===== src/rtl/midi_uart_rx.sv =====
// MIDI serial receiver: 8N1 frames at BAUD on a synchronized rx line, with an
// optional filter that drops System Real-Time bytes before they reach MIDIbyte.
module midi_uart_rx #(
    parameter int CLK_HZ    = 50_000_000,
    parameter int BAUD      = 31_250,
    parameter bit FILTER_RT = 1'b1
) (
    input  logic       clk,
    input  logic       reset,
    input  logic       rx,
    output logic [7:0] MIDIbyte,
    output logic       ready,
    output logic       framing_error
);

    localparam int CLKS_PER_BIT = CLK_HZ / BAUD;
    localparam int CW           = (CLKS_PER_BIT > 2) ? $clog2(CLKS_PER_BIT) : 1;
    localparam logic [CW-1:0] CNT_ZERO  = CW'(1'b0);
    localparam logic [CW-1:0] CNT_ONE   = CW'(1'b1);
    localparam logic [CW-1:0] FULL_LAST = CW'(CLKS_PER_BIT - 1);
    localparam logic [CW-1:0] HALF_LAST = CW'(CLKS_PER_BIT / 2 - 1);

    typedef enum logic [2:0] {
        IDLE  = 3'd0,
        START = 3'd1,
        DATA  = 3'd2,
        STOP  = 3'd3,
        BREAK = 3'd4
    } state_t;

    // System Real-Time messages occupy 0xF8..0xFF
    function automatic logic is_realtime(input logic [7:0] b);
        return (b[7:3] == 5'b11111);
    endfunction

    logic          rx_meta_r;
    logic          rx_sync_r;
    logic          rx_s;
    state_t        state_r,  state_nxt;
    logic [CW-1:0] cnt_r,    cnt_nxt;
    logic [2:0]    bit_r,    bit_nxt;
    logic [7:0]    shift_r,  shift_nxt;
    logic [7:0]    byte_r,   byte_nxt;
    logic          ready_r,  ready_nxt;
    logic          ferr_r,   ferr_nxt;

    assign rx_s = rx_sync_r;

    // Two-flop synchronizer; reset to the idle (high) line level
    always_ff @(posedge clk or negedge reset) begin
        if (!reset) begin
            rx_meta_r <= 1'b1;
            rx_sync_r <= 1'b1;
        end else begin
            rx_meta_r <= rx;
            rx_sync_r <= rx_meta_r;
        end
    end

    // Next-state, datapath and strobe computation
    always_comb begin
        state_nxt = state_r;
        cnt_nxt   = cnt_r;
        bit_nxt   = bit_r;
        shift_nxt = shift_r;
        byte_nxt  = byte_r;
        ready_nxt = 1'b0;
        ferr_nxt  = 1'b0;
        case (state_r)
            IDLE: begin
                cnt_nxt = CNT_ZERO;
                if (!rx_s) begin
                    state_nxt = START;
                end else begin
                    state_nxt = IDLE;
                end
            end
            START: begin
                if (cnt_r == HALF_LAST) begin
                    cnt_nxt = CNT_ZERO;
                    bit_nxt = 3'd0;
                    if (!rx_s) begin
                        state_nxt = DATA;
                    end else begin
                        state_nxt = IDLE;
                    end
                end else begin
                    cnt_nxt = cnt_r + CNT_ONE;
                end
            end
            DATA: begin
                if (cnt_r == FULL_LAST) begin
                    cnt_nxt   = CNT_ZERO;
                    shift_nxt = {rx_s, shift_r[7:1]};
                    bit_nxt   = bit_r + 3'd1;
                    if (bit_r == 3'd7) begin
                        state_nxt = STOP;
                    end else begin
                        state_nxt = DATA;
                    end
                end else begin
                    cnt_nxt = cnt_r + CNT_ONE;
                end
            end
            STOP: begin
                // Leaving at mid-stop-bit keeps back-to-back start bits catchable
                if (cnt_r == FULL_LAST) begin
                    cnt_nxt = CNT_ZERO;
                    if (rx_s) begin
                        state_nxt = IDLE;
                        if ((FILTER_RT == 1'b1) && is_realtime(shift_r)) begin
                            byte_nxt = byte_r;
                        end else begin
                            byte_nxt  = shift_r;
                            ready_nxt = 1'b1;
                        end
                    end else begin
                        state_nxt = BREAK;
                        ferr_nxt  = 1'b1;
                    end
                end else begin
                    cnt_nxt = cnt_r + CNT_ONE;
                end
            end
            BREAK: begin
                if (rx_s) begin
                    state_nxt = IDLE;
                end else begin
                    state_nxt = BREAK;
                end
            end
            default: begin
                state_nxt = IDLE;
                cnt_nxt   = CNT_ZERO;
            end
        endcase
    end

    // State, datapath and registered output strobes
    always_ff @(posedge clk or negedge reset) begin
        if (!reset) begin
            state_r <= IDLE;
            cnt_r   <= CNT_ZERO;
            bit_r   <= 3'd0;
            shift_r <= 8'h00;
            byte_r  <= 8'h00;
            ready_r <= 1'b0;
            ferr_r  <= 1'b0;
        end else begin
            state_r <= state_nxt;
            cnt_r   <= cnt_nxt;
            bit_r   <= bit_nxt;
            shift_r <= shift_nxt;
            byte_r  <= byte_nxt;
            ready_r <= ready_nxt;
            ferr_r  <= ferr_nxt;
        end
    end

    assign MIDIbyte      = byte_r;
    assign ready         = ready_r;
    assign framing_error = ferr_r;

endmodule


===== config.mk =====
export PLATFORM = asap7
export DESIGN_NAME = midi_uart_rx
export DESIGN_NICKNAME = d
export VERILOG_FILES = /design/src/rtl/midi_uart_rx.sv
export SDC_FILE = /design/constraint.sdc
export NUM_CORES = 1
export LEC_CHECK = 0
export ABC_AREA = 1
export BUFFER_PORTS_ARGS = -buffer_cell BUFx2_ASAP7_75t_R
export CAP_MARGIN = 20
export CELL_PAD_IN_SITES_DETAIL_PLACEMENT = 0
export CELL_PAD_IN_SITES_GLOBAL_PLACEMENT = 1
export CORE_MARGIN = 1
export CORE_UTILIZATION = 26
export CORNER = BC
export DETAILED_ROUTE_END_ITERATION = 8
export GPL_TIMING_DRIVEN = 1
export PLACE_DENSITY_LB_ADDON = 0.1
export SETUP_SLACK_MARGIN = 10.0
export SLEW_MARGIN = 0
export SYNTH_ARGS = -nofsm -noshare
export SYNTH_HDL_FRONTEND = slang
export SYNTH_SLANG_ARGS = --single-unit
export TNS_END_PERCENT = 10

===== constraint.sdc =====
# times in ps, capacitances in fF
create_clock -name clk -period 490 [get_ports clk]
set_input_delay 147 -clock clk [delete_from_list [all_inputs] [get_ports clk]]
set_output_delay 147 -clock clk [all_outputs]
set_load 1 [all_outputs]

* Yosys cells after proc, flatten, opt, wreduce, memory -nomap -nowiden
Index checks and enable logic that the tools add are counted.
** Storage, ports and cells
- Bits in registers :: 37
- Input port bits :: 3
- Output and inout port bits :: 10
- Word-level logic and storage cells :: 51
** Cells by class
- $add $sub $neg :: 2
- Equal/unequal tests :: 11
- Multiplexer cells :: 21
- Bitwise logic cells :: 1
- Reduce and logical (&&, ||, !) cells :: 7
** Operator list (count)
- $pmux W11 S3 :: 1
- $mux W11 :: 2
- $mux W3 :: 6
- $pmux W3 S5 :: 1
- $add A11 B1 Y11 const B :: 1
- $eq A11 B10 Y1 const B :: 1
- $eq A11 B11 Y1 const B :: 1
- $mux W1 :: 9
- $eq A3 B2 Y1 const B :: 2
- $eq A3 B3 Y1 const B :: 2
- $ne A2 B2 Y1 const B :: 3
- $pmux W3 S2 :: 1
- $reduce_and A3 Y1 :: 2
- $eq A5 B5 Y1 const B :: 1
- $reduce_and A4 Y1 :: 1
- $add A3 B1 Y3 const B :: 1
- $eq A3 B1 Y1 const B :: 1
- $logic_not A3 Y1 :: 1
- $mux W2 :: 1
- $reduce_and A2 Y1 :: 1
- $reduce_bool A2 Y1 :: 1
- $reduce_or A2 Y1 :: 1
- $not A1 Y1 :: 1

* Longest topological paths before layout
Gate-level depths: netlist (run 1).
- Depth after elaboration :: 5
- Gate-level depth with buffers :: 8
- Depth with buffers taken out :: 7

* Least setup slack after synthesis (run 1)
No wires, ideal clock.
- Path kind :: reg2out
- Start point :: register byte_r[0] (netlist: MIDIbyte[0])
- End point :: output MIDIbyte[0]
- Arrival :: 46.5 ps
- Data required time :: 343.0 ps
- Slack :: 296.5 ps
- Stages on the path, launching flop included :: 2
- Buffers on the path :: 0
- Cell sequence :: DFFASRHQNx1 INVx1
** RTL lines
- from (decl) :: RTL line 43 : logic [7:0] byte_r, byte_nxt;
- from (signal assigned) :: RTL line 154 : byte_r <= byte_nxt;
- to (decl) :: RTL line 11 : output logic [7:0] MIDIbyte,
No word-level cell between the ends.

* Worst setup path in the final report (run 1)
- Start point :: register byte_r[6] (netlist: MIDIbyte[6])
- End point :: output MIDIbyte[6]
No word-level cell between the ends.

==> results.tsv, run 1 <==
metric	value	unit
status	finished, final reports clean	
cts.clk_slew.worst_paths	16	ps
numPortBuffers	12	
cts_tree	built	
h-tree-depth	2	
grt_max_degree	38	
final_cell_area	36.80	µm²
setup_violations	0	
synth.distinct_cells	28	
start_kind	flip-flop	
track_usage	0.04123	
clockBufferDepth	2	
fin_util	0.3093	
critPathMaxFanout	2	
crit_required	343	ps
seq_area_frac_synth	0.4399	
overflow	0	
drt-initial-drc-count	29	
dp_hpwl	364.6	µm
power.density	3979	mW/mm²
grt_setup_unrepaired	no	
io_pins	13	
yosys_warnings	1	
worstMarginPinSlew	132.7	ps
route.detailed.drc	0	
final_cell_mix	DFFASRHQNx1 (37), TIEHIx1 (37), INVx1 (36), NAND2x1 (33), NOR2x1 (29)	
synth_area	31.89	µm²
cts.sinks	37	
ant_nets	0	
period_share	0.5204	
cts_hold_buf	0	
dp.cells	347	
crit_arrival	108	ps
fin_nets	277	
drt-pass1-iter-count	2	
fin_setup_tns	0	ps
critPathKind	reg2out	
maxCapViolCount	0	
coreArea	119.0	µm²
die_w	13.07	µm
wire_per_inst	1.473	µm
cts_buffers	5	
n_antenna_cell	0	
drt-total-wl	520	µm
area_growth	15.41	%
fp-row-count	40	
end_kind	output port	
slew_viol_final	0	
syn_avg_cell_area	0.1430	µm²
final_cells	353	
fin_crit	255.0	ps
ir_drop	1.513	mV
synthesis.instances	223	
cts_setup_buffers	0	
grt_pass1_vias	1749	
max_freq	3922	MHz
ys_seq_elements	37	
slew_headroom	0.5852	
gp_congestion	0.5055	
die_h	13.07	µm
num_vias	1820	
p_leak	17.17	nW
clock_latency	42	ps
die_area	170.9	µm²
cts.root.buffer_cell	BUFx4	
final_layout_size_suffix_gt1_frac	0.2161	
vias_per_cell	5.156	
clock_skew	2.250	ps
hold_class	reg2reg	
cts-resized-gates	0	
hold_viol_final	0	
placed_area	36.06	µm²
grt_first_pass_wirelength	847	µm
start_util	0.2680	
[flip-flops by register name, indices dropped and copies added (netlist names)]
signal	count
MIDIbyte	8
bit_r	3
cnt_r	11
framing_error	1
ready	1
rx_meta_r	1
rx_s	1
shift_r	8
state_r	3
[Yosys cell counts, drive strengths merged]
cell type / number / area, µm²
XOR2: 3 / 0.4811
OR2: 1 / 0.08748
OAI21: 5 / 0.5832
OA21: 4 / 0.4082
AND3: 6 / 0.5249
OR4: 1 / 0.1021
AND4: 1 / 0.1021
DFFASRHQN: 37 / 14.03
BUF: 4 / 0.6124
XNOR2: 4 / 0.6415
OAI22: 2 / 0.2916
AND2: 4 / 0.3499
NAND3: 15 / 2.537
TIEHI: 1 / 0.04374
INV: 40 / 1.808
AO21: 18 / 1.706
NOR3: 2 / 0.3208
AOI21: 2 / 0.2333
NAND2: 38 / 3.616
NOR2: 35 / 3.412
[final timing paths]
| check | start | end | slack, ps | depth (start not counted) |
|---|---|---|---|---|
| min in group asynchronous | reset | cnt_r[3]$_DFFE_PN0N_ | 125 | 1 |
| setup / recovery | MIDIbyte[6]$_DFFE_PN0P_ | MIDIbyte[6] | 235 | 2 |
| hold reg to reg | rx_meta_r$_DFF_PN1_ | rx_s$_DFF_PN1_ | 31 | 1 |
| hold / removal | rx_meta_r$_DFF_PN1_ | rx_s$_DFF_PN1_ | 31 | 1 |
| max in group asynchronous | reset | rx_meta_r$_DFF_PN1_ | 307 | 1 |
| setup reg to reg | cnt_r[0]$_DFFE_PN0N_ | bit_r[1]$_DFFE_PN0P_ | 274 | 6 |
[power by group]
part	internal (mW)	switching (mW)	total (mW)
registers	0.0660	0.000329	0.0663
clock network	0.0382	0.0363	0.0745
logic	0.000431	0.00513	0.00558
total	0.105	0.0418	0.146
[critical path, cell delays in order (launching register included)]
cell,delay [ps]
DFFASRHQNx1,40
INVx1,11
BUFx2,15
[layout make-up]
class / instances / area (µm²)
tie cells: 37 / 1.618
repair buffers: 12 / 0.8748
flip-flops and latches: 37 / 14.03
multi-input cells: 141 / 15.40
fillers: 602 / 82.17
clock buffers: 6 / 0.7436
inverters: 40 / 1.808
well taps: 80 / 2.333
[metrics by stage]
step	setup slack [ps]	power (mW)	hold slack [ps]
5_1_grt	229.2	0.1534	32.42
2_1_floorplan	296.5	0.07099	30.83
6_report	235.0	0.1464	31.25
3_3_place_gp	262.2	0.07382	30.93
4_1_cts	233.6	0.1496	31.41
3_5_place_dp	261.9	0.07382	31.22
[routing by layer]
layer  vias up  wire, µm  global-route usage
M7           -         0                   0
M6           0         0                   0
M5           0        12             0.01500
M4          11        29             0.01643
M3          45       244             0.07753
M2        1019       233             0.09405
M1         745         -                   -
[cell families after synthesis]
| kind of cell | Yosys count | synth area share |
|---|---|---|
| compound gates | 31 | 0.1011 |
| xor+xnor | 7 | 0.03521 |
| buf+inv | 44 | 0.07590 |
| flops | 37 | 0.4399 |
| other cells | 1 | 0.001372 |
| simple gates | 103 | 0.3466 |
No activity file was read; power rests on OpenSTA's default activity.
==> inputs of run 2 (changes only) <==
ABC_AREA = 0   (was 1)
clock period = 235 ps   (was 490 ps; I/O delays follow)
==> run 2 against run 1 <==
Against the previous run:
- wire length shrank 3.3%
- global-route usage grew 0.25 points
- sequential power grew 110%
==> results.tsv, run 2 <==
metric	value	unit	change
status	finished, final reports clean		unchanged
min_from	rx		was rx_meta_r$_DFF_PN1_
setup_violations	0		unchanged
ys_seq_elements	37		unchanged
coreArea	106.4	µm²	was 119.0 µm²
path_buf_inv	0		was 2
final_layout_size_suffix_gt1_frac	0.2886		was 0.2161
synth.distinct_cells	31		was 28
vias_per_cell	5.693		was 5.156
cts_tree	built		unchanged
async_flop_share	1.000		unchanged
power.density	9616	mW/mm²	was 3979 mW/mm²
dp_hpwl	366.5	µm	was 364.6 µm
cp.depth	5		was 2
end_kind	flip-flop		was output port
clockBufferDepth	2		unchanged
crit_required	261	ps	was 343 ps
largest_reg_flops	11		unchanged
cts_buffers	5		unchanged
cts.clk_slew.worst_paths	27	ps	was 16 ps
synth_most_common_cell	DFFASRHQNx1		unchanged
hold_viol_final	0		unchanged
period_share	0.9295		
die_w	12.40	µm	was 13.07 µm
cts.sinks	37		unchanged
fin_setup_tns	0	ps	unchanged
drt-initial-drc-count	63		was 29
cts_setup_buffers	0		unchanged
p_leak	16.38	nW	was 17.17 nW
wire_per_inst	1.562	µm	was 1.473 µm
ir_drop	2.798	mV	was 1.513 mV
maxCapViolCount	0		unchanged
cts.root.buffer_cell	BUFx2		was BUFx4
route.detailed.drc	0		unchanged
track_usage	0.04373		was 0.04123
cts_hold_buf	0		unchanged
io_pins	13		unchanged
ys_top_cells_by_area	DFFASRHQNx1 (50%), AND2x2 (7.5%), AOI21x1 (7.5%)		was DFFASRHQNx1 (44%), NAND2x1 (9.1%), NOR2x1 (8.0%)
grt_max_degree	25		was 38
wl_m2	231	µm	was 233 µm
synth_area	28.13	µm²	was 31.89 µm²
rr_startpoint	cnt_r[3]$_DFFE_PN0N_		was cnt_r[0]$_DFFE_PN0N_
area_growth	19.54	%	was 15.41%
max_stage_delay	54	ps	was 40 ps
clock_latency	40	ps	was 42 ps
r2r_cells	5		was 6
drt-total-wl	503	µm	was 520 µm
n_antenna_cell	0		unchanged
synthesis.instances	191		was 223
crit_family	simple AND/OR/NAND/NOR gates		was flip-flops
dp.cells	313		was 347
yosys_warnings	1		unchanged
slew_headroom	0.7829		was 0.5852
holdPathStages	1		unchanged
reg2reg_slack	17	ps	was 274 ps
wl_m3	231	µm	was 244 µm
synth_top_area_share	0.4987		was 0.4399
grt_pass1_vias	1642		was 1749
die_h	12.40	µm	was 13.07 µm
synth_flop_cell	DFFASRHQNx1		unchanged
path_cells	OR4x2 -> OR2x2 -> OR5x1 -> OR4x1 -> OAI21x1		was INVx1 -> BUFx2
slew_viol_final	0		unchanged
overflow	0		unchanged
numPortBuffers	12		unchanged
gp_congestion	0.5440		was 0.5055
ant_nets	0		unchanged
cts-resized-gates	0		unchanged
critPathMaxFanout	7		was 2
wl_m4	29	µm	unchanged
hold_class	in2reg		was reg2reg
start_util	0.2644		was 0.2680
ys_top_cells_by_count	DFFASRHQNx1 (37), INVx1 (29), AND2x2 (24)		was DFFASRHQNx1 (37), INVx1 (36), NAND2x1 (33)
syn_avg_cell_area	0.1473	µm²	was 0.1430 µm²
final_cell_mix	DFFASRHQNx1 (37), TIEHIx1 (37), INVx1 (29), AND2x2 (24), AOI21x1 (18)		was DFFASRHQNx1 (37), TIEHIx1 (37), INVx1 (36), NAND2x1 (33), NOR2x1 (29)
worstMarginPinSlew	69.49	ps	was 132.7 ps
r2r_end	bit_r[2]$_DFFE_PN0P_		was bit_r[1]$_DFFE_PN0P_
critPathKind	reg2reg		was reg2out
final_cells	322		was 353
crit_slowest_cell	DFFASRHQNx1		unchanged
drt-pass1-iter-count	2		unchanged
min_to	rx_meta_r$_DFF_PN1_		was rx_s$_DFF_PN1_
clock_skew	4.082	ps	was 2.250 ps
fp-row-count	38		was 40
crit_arrival	244	ps	was 108 ps
regMostFlops	cnt_r		unchanged
num_vias	1833		was 1820
die_area	153.8	µm²	was 170.9 µm²
grt_first_pass_wirelength	844	µm	was 847 µm
max_freq	4578	MHz	
seq_area_frac_synth	0.4987		was 0.4399
h-tree-depth	2		unchanged
yosys.area.top_type	DFFASRHQNx1		unchanged
fin_nets	248		was 277
start_kind	flip-flop		unchanged
fin_crit	218.4	ps	
grt_setup_unrepaired	yes		was no
run 2: metal layers:
| metal | GRT usage | share of wire | vias up |
|---|---|---|---|
| M1 | - | - | 708 |
| M2 | 0.1105 | 0.46 | 1050 |
| M5 | 0.01415 | 0.022 | 0 |
| M6 | 0 | 0 | 0 |
| M4 | 0.01579 | 0.058 | 12 |
| M7 | 0 | 0 | - |
| M3 | 0.07630 | 0.46 | 63 |
run 2: cell type report:
type	count	area (µm²)
clock inverters	1	0.08748
tie cells	37	1.618
well taps	76	2.216
flip-flops and latches	37	14.03
fillers	529	72.75
clock buffers	7	0.8311
multi-input cells	117	12.12
repair buffers	18	1.458
inverters	29	1.268
run 2: worst max path at each step:
stage	start	to
detailed placement	cnt_r[5]$_DFFE_PN0N_	cnt_r[5]$_DFFE_PN0N_
global placement	cnt_r[5]$_DFFE_PN0N_	cnt_r[5]$_DFFE_PN0N_
CTS	cnt_r[3]$_DFFE_PN0N_	bit_r[2]$_DFFE_PN0P_
floorplan	cnt_r[4]$_DFFE_PN0N_	shift_r[7]$_DFFE_PN0P_
finish	cnt_r[3]$_DFFE_PN0N_	bit_r[2]$_DFFE_PN0P_
global route	cnt_r[3]$_DFFE_PN0N_	bit_r[2]$_DFFE_PN0P_
run 2: stage by stage:
stage / setup slack [ps] / utilization / power [mW] / hold slack (ps) / area, µm²
floorplan: 26.52 / - / 0.1477 / 30.83 / 29.70
global placement: 20.89 / 0.3066 / 0.1546 / 31.18 / 32.62
detailed placement: 18.17 / 0.3066 / 0.1546 / 31.43 / 32.62
CTS: 15.76 / 0.3152 / 0.3294 / 25.22 / 33.53
global route: 8.989 / 0.3161 / 0.3372 / 23.02 / 33.62
finish: 16.58 / 0.3161 / 0.3233 / 26.92 / 33.62
run 2: worst register-to-register path, delay by kind of cell (launching register included):
kind             cells  stage delay (ps)
AND/OR/NAND/NOR      4              144
AO/OA/AOI/OAI        1                6
flip-flops           1               54
run 2: logic make-up (layout without fill, tap and decap cells):
kind of cell | count (synthesis) | after routing | share of synthesized area
and+or+nand+nor | 67 | 67 | 0.2255
xor gates and xnor gates | 4 | 4 | 0.02333
AOI/OAI and AO/OA | 46 | 46 | 0.1820
buffers and inverters | 36 | 55 | 0.06895
DFF | 37 | 37 | 0.4987
other | 1 | 37 | 0.001555
run 2: power breakdown:
| group | switching, mW | internal [mW] | total (mW) |
|---|---|---|---|
| Combinational | 0.0109 | 0.00149 | 0.0124 |
| Sequential | 0.000648 | 0.137 | 0.137 |
| Clock | 0.0846 | 0.0890 | 0.174 |
| Total | 0.0961 | 0.227 | 0.323 |
==> inputs of run 3 (changes only) <==
CELL_PAD_IN_SITES_DETAIL_PLACEMENT = default   (was 0)
CELL_PAD_IN_SITES_GLOBAL_PLACEMENT = default   (was 1)
PLACE_DENSITY_LB_ADDON = default   (was 0.1)
SETUP_SLACK_MARGIN = 5.0   (was 10.0)
==> run 3 against run 2 <==
Against the previous run:
- via count is 1.6% lower
- sequential power hardly changed
- sequential share of layout area is 0.11 points higher
- design area is 0.26% lower
- sequential cell count stayed put
- register-to-register slack better by 2 ps
- critical path type unchanged
- critical endpoint is now cnt_r[2]$_DFFE_PN0N_
- largest cell class unchanged
==> results.tsv, run 3 (same netlist as run 2, synthesis figures left out) <==
metric	value	unit	change
wl_m4	24	µm	was 29 µm
status	finished, final reports clean		unchanged
crit_arrival	252	ps	was 244 ps
die_area	153.8	µm²	unchanged
fin_util	0.3152		was 0.3161
area_growth	19.23	%	was 19.54%
hold_viol_final	0		unchanged
cts.root.buffer_cell	BUFx2		unchanged
h-tree-depth	2		unchanged
worst_slack	18.75	ps	was 16.58 ps
n_antenna_cell	0		unchanged
drt-total-wl	446	µm	was 503 µm
fin_nets	247		was 248
placed_area	32.62	µm²	unchanged
gp_congestion	0.5657		was 0.5440
r2r_cells	5		unchanged
start_kind	flip-flop		unchanged
crit_slowest_cell	DFFASRHQNx1		unchanged
final_cell_area	33.53	µm²	was 33.62 µm²
end_kind	flip-flop		unchanged
worstMarginPinSlew	84.33	ps	was 69.49 ps
p_leak	16.28	nW	was 16.38 nW
crit_family	compound AO/OA/AOI/OAI gates		was simple AND/OR/NAND/NOR gates
route.detailed.drc	0		unchanged
drt-initial-drc-count	38		was 63
grt_max_degree	24		was 25
overflow	0		unchanged
final_cell_mix	DFFASRHQNx1 (37), TIEHIx1 (37), INVx1 (29), AND2x2 (24), AOI21x1 (18)		unchanged
max_freq	4624	MHz	was 4578 MHz
path_cells	OR4x1 -> OR2x2 -> AO32x1 -> AO221x1 -> OA211x2		was OR4x2 -> OR2x2 -> OR5x1 -> OR4x1 -> OAI21x1
fp-row-count	38		unchanged
setup_violations	0		unchanged
cts_tree	built		unchanged
ant_nets	0		unchanged
reg2reg_slack	19	ps	was 17 ps
final_layout_size_suffix_gt1_frac	0.2857		was 0.2886
cts.sinks	37		unchanged
critPathKind	reg2reg		unchanged
critPathMaxFanout	9		was 7
wl_m2	184	µm	was 231 µm
grt_first_pass_wirelength	776	µm	was 844 µm
cts_hold_buf	0		unchanged
cts.clk_slew.worst_paths	26	ps	was 27 ps
wire_per_inst	1.389	µm	was 1.562 µm
multi_input_comb_area	12.12	µm²	unchanged
vias_per_cell	5.620		was 5.693
total_power	321.6	µW	was 323.3 µW
slew_viol_final	0		unchanged
cts_setup_buffers	0		unchanged
slew_headroom	0.7365		was 0.7829
cts-resized-gates	0		unchanged
hold_class	in2reg		unchanged
max_stage_delay	57	ps	was 54 ps
regMostFlops	cnt_r		unchanged
register_area	14.03	µm²	unchanged
fin_crit	216.2	ps	was 218.4 ps
ir_drop	2.380	mV	was 2.798 mV
io_pins	13		unchanged
start_util	0.2644		unchanged
num_vias	1804		was 1833
cp.depth	5		unchanged
dp_hpwl	341.2	µm	was 366.5 µm
maxCapViolCount	0		unchanged
period_share	0.9202		was 0.9295
wl_m3	224	µm	was 231 µm
dp_slack	21.96	ps	was 18.17 ps
numPortBuffers	12		unchanged
power.density	9591	mW/mm²	was 9616 mW/mm²
cts_buffers	5		unchanged
grt_setup_unrepaired	no		was yes
holdPathStages	1		unchanged
die_h	12.40	µm	unchanged
coreArea	106.4	µm²	unchanged
grt_pass1_vias	1724		was 1642
path_buf_inv	0		unchanged
num-fill-cells	525		was 529
die_w	12.40	µm	unchanged
fin_setup_tns	0	ps	unchanged
clockBufferDepth	2		unchanged
drt-pass1-iter-count	2		unchanged
clock_skew	3.405	ps	was 4.082 ps
track_usage	0.03848		was 0.04373
clock_latency	39	ps	was 40 ps
crit_required	271	ps	was 261 ps
largest_reg_flops	11		unchanged
==> run 3: cell types whose count changed in the layout (fill, tap and decap cells not counted), sizes merged <==
cell	delta
BUF	-1
==> run 3: path summary, 6_finish.rpt <==
path                                 startpoint                      end
max                        cnt_r[5]$_DFFE_PN0N_     cnt_r[2]$_DFFE_PN0N_
min                                          rx      rx_meta_r$_DFF_PN1_
max reg2reg                cnt_r[5]$_DFFE_PN0N_     cnt_r[2]$_DFFE_PN0N_
min reg2reg                 rx_meta_r$_DFF_PN1_           rx_s$_DFF_PN1_
max in group asynchronous                 reset   state_r[2]$_DFFE_PN0P_
min in group asynchronous                 reset  MIDIbyte[2]$_DFFE_PN0P_
==> run 3: worst reg2reg max path, stage by stage, from the launching register on <==
cell         delay [ps]
DFFASRHQNx1          57
OR4x1                37
OR2x2                24
AO32x1               23
AO221x1              37
OA211x2              35
==> run 3: per-layer routing <==
layer / GRT usage / vias up / part of all wire
M4: 0.01000 / 13 / 0.054
M2: 0.08597 / 1026 / 0.41
M5: 0.01470 / 0 / 0.029
M6: 0 / 0 / 0
M3: 0.07792 / 59 / 0.50
M7: 0 / - / 0
M1: - / 706 / -
==> run 3: final cells by class <==
| type | instances | share of cell area |
|---|---|---|
| clock buffer | 7 | 0.02478 |
| clock inverter | 1 | 0.002609 |
| inverter | 29 | 0.03783 |
| multi-input combinational | 117 | 0.3613 |
| sequential | 37 | 0.4183 |
| tap | 76 | 0.06609 |
| tie | 37 | 0.04826 |
| timing repair buffer | 17 | 0.04087 |
==> run 3: per-stage QoR <==
stage	cells	hold WS [ps]
3_5_place_dp	313	31.09
2_1_floorplan	227	30.83
3_3_place_gp	313	31.15
6_report	321	27.16
4_1_cts	321	26.71
5_1_grt	321	24.86
==> run 3: where the power goes <==
part | internal, mW | leakage (nW) | total [mW] | switching [mW]
Sequential | 0.137 | 3.81 | 0.137 | 0.000590
Combinational | 0.00151 | 11.7 | 0.0122 | 0.0107
Clock | 0.0890 | 0.739 | 0.172 | 0.0831
Total | 0.227 | 16.3 | 0.322 | 0.0944
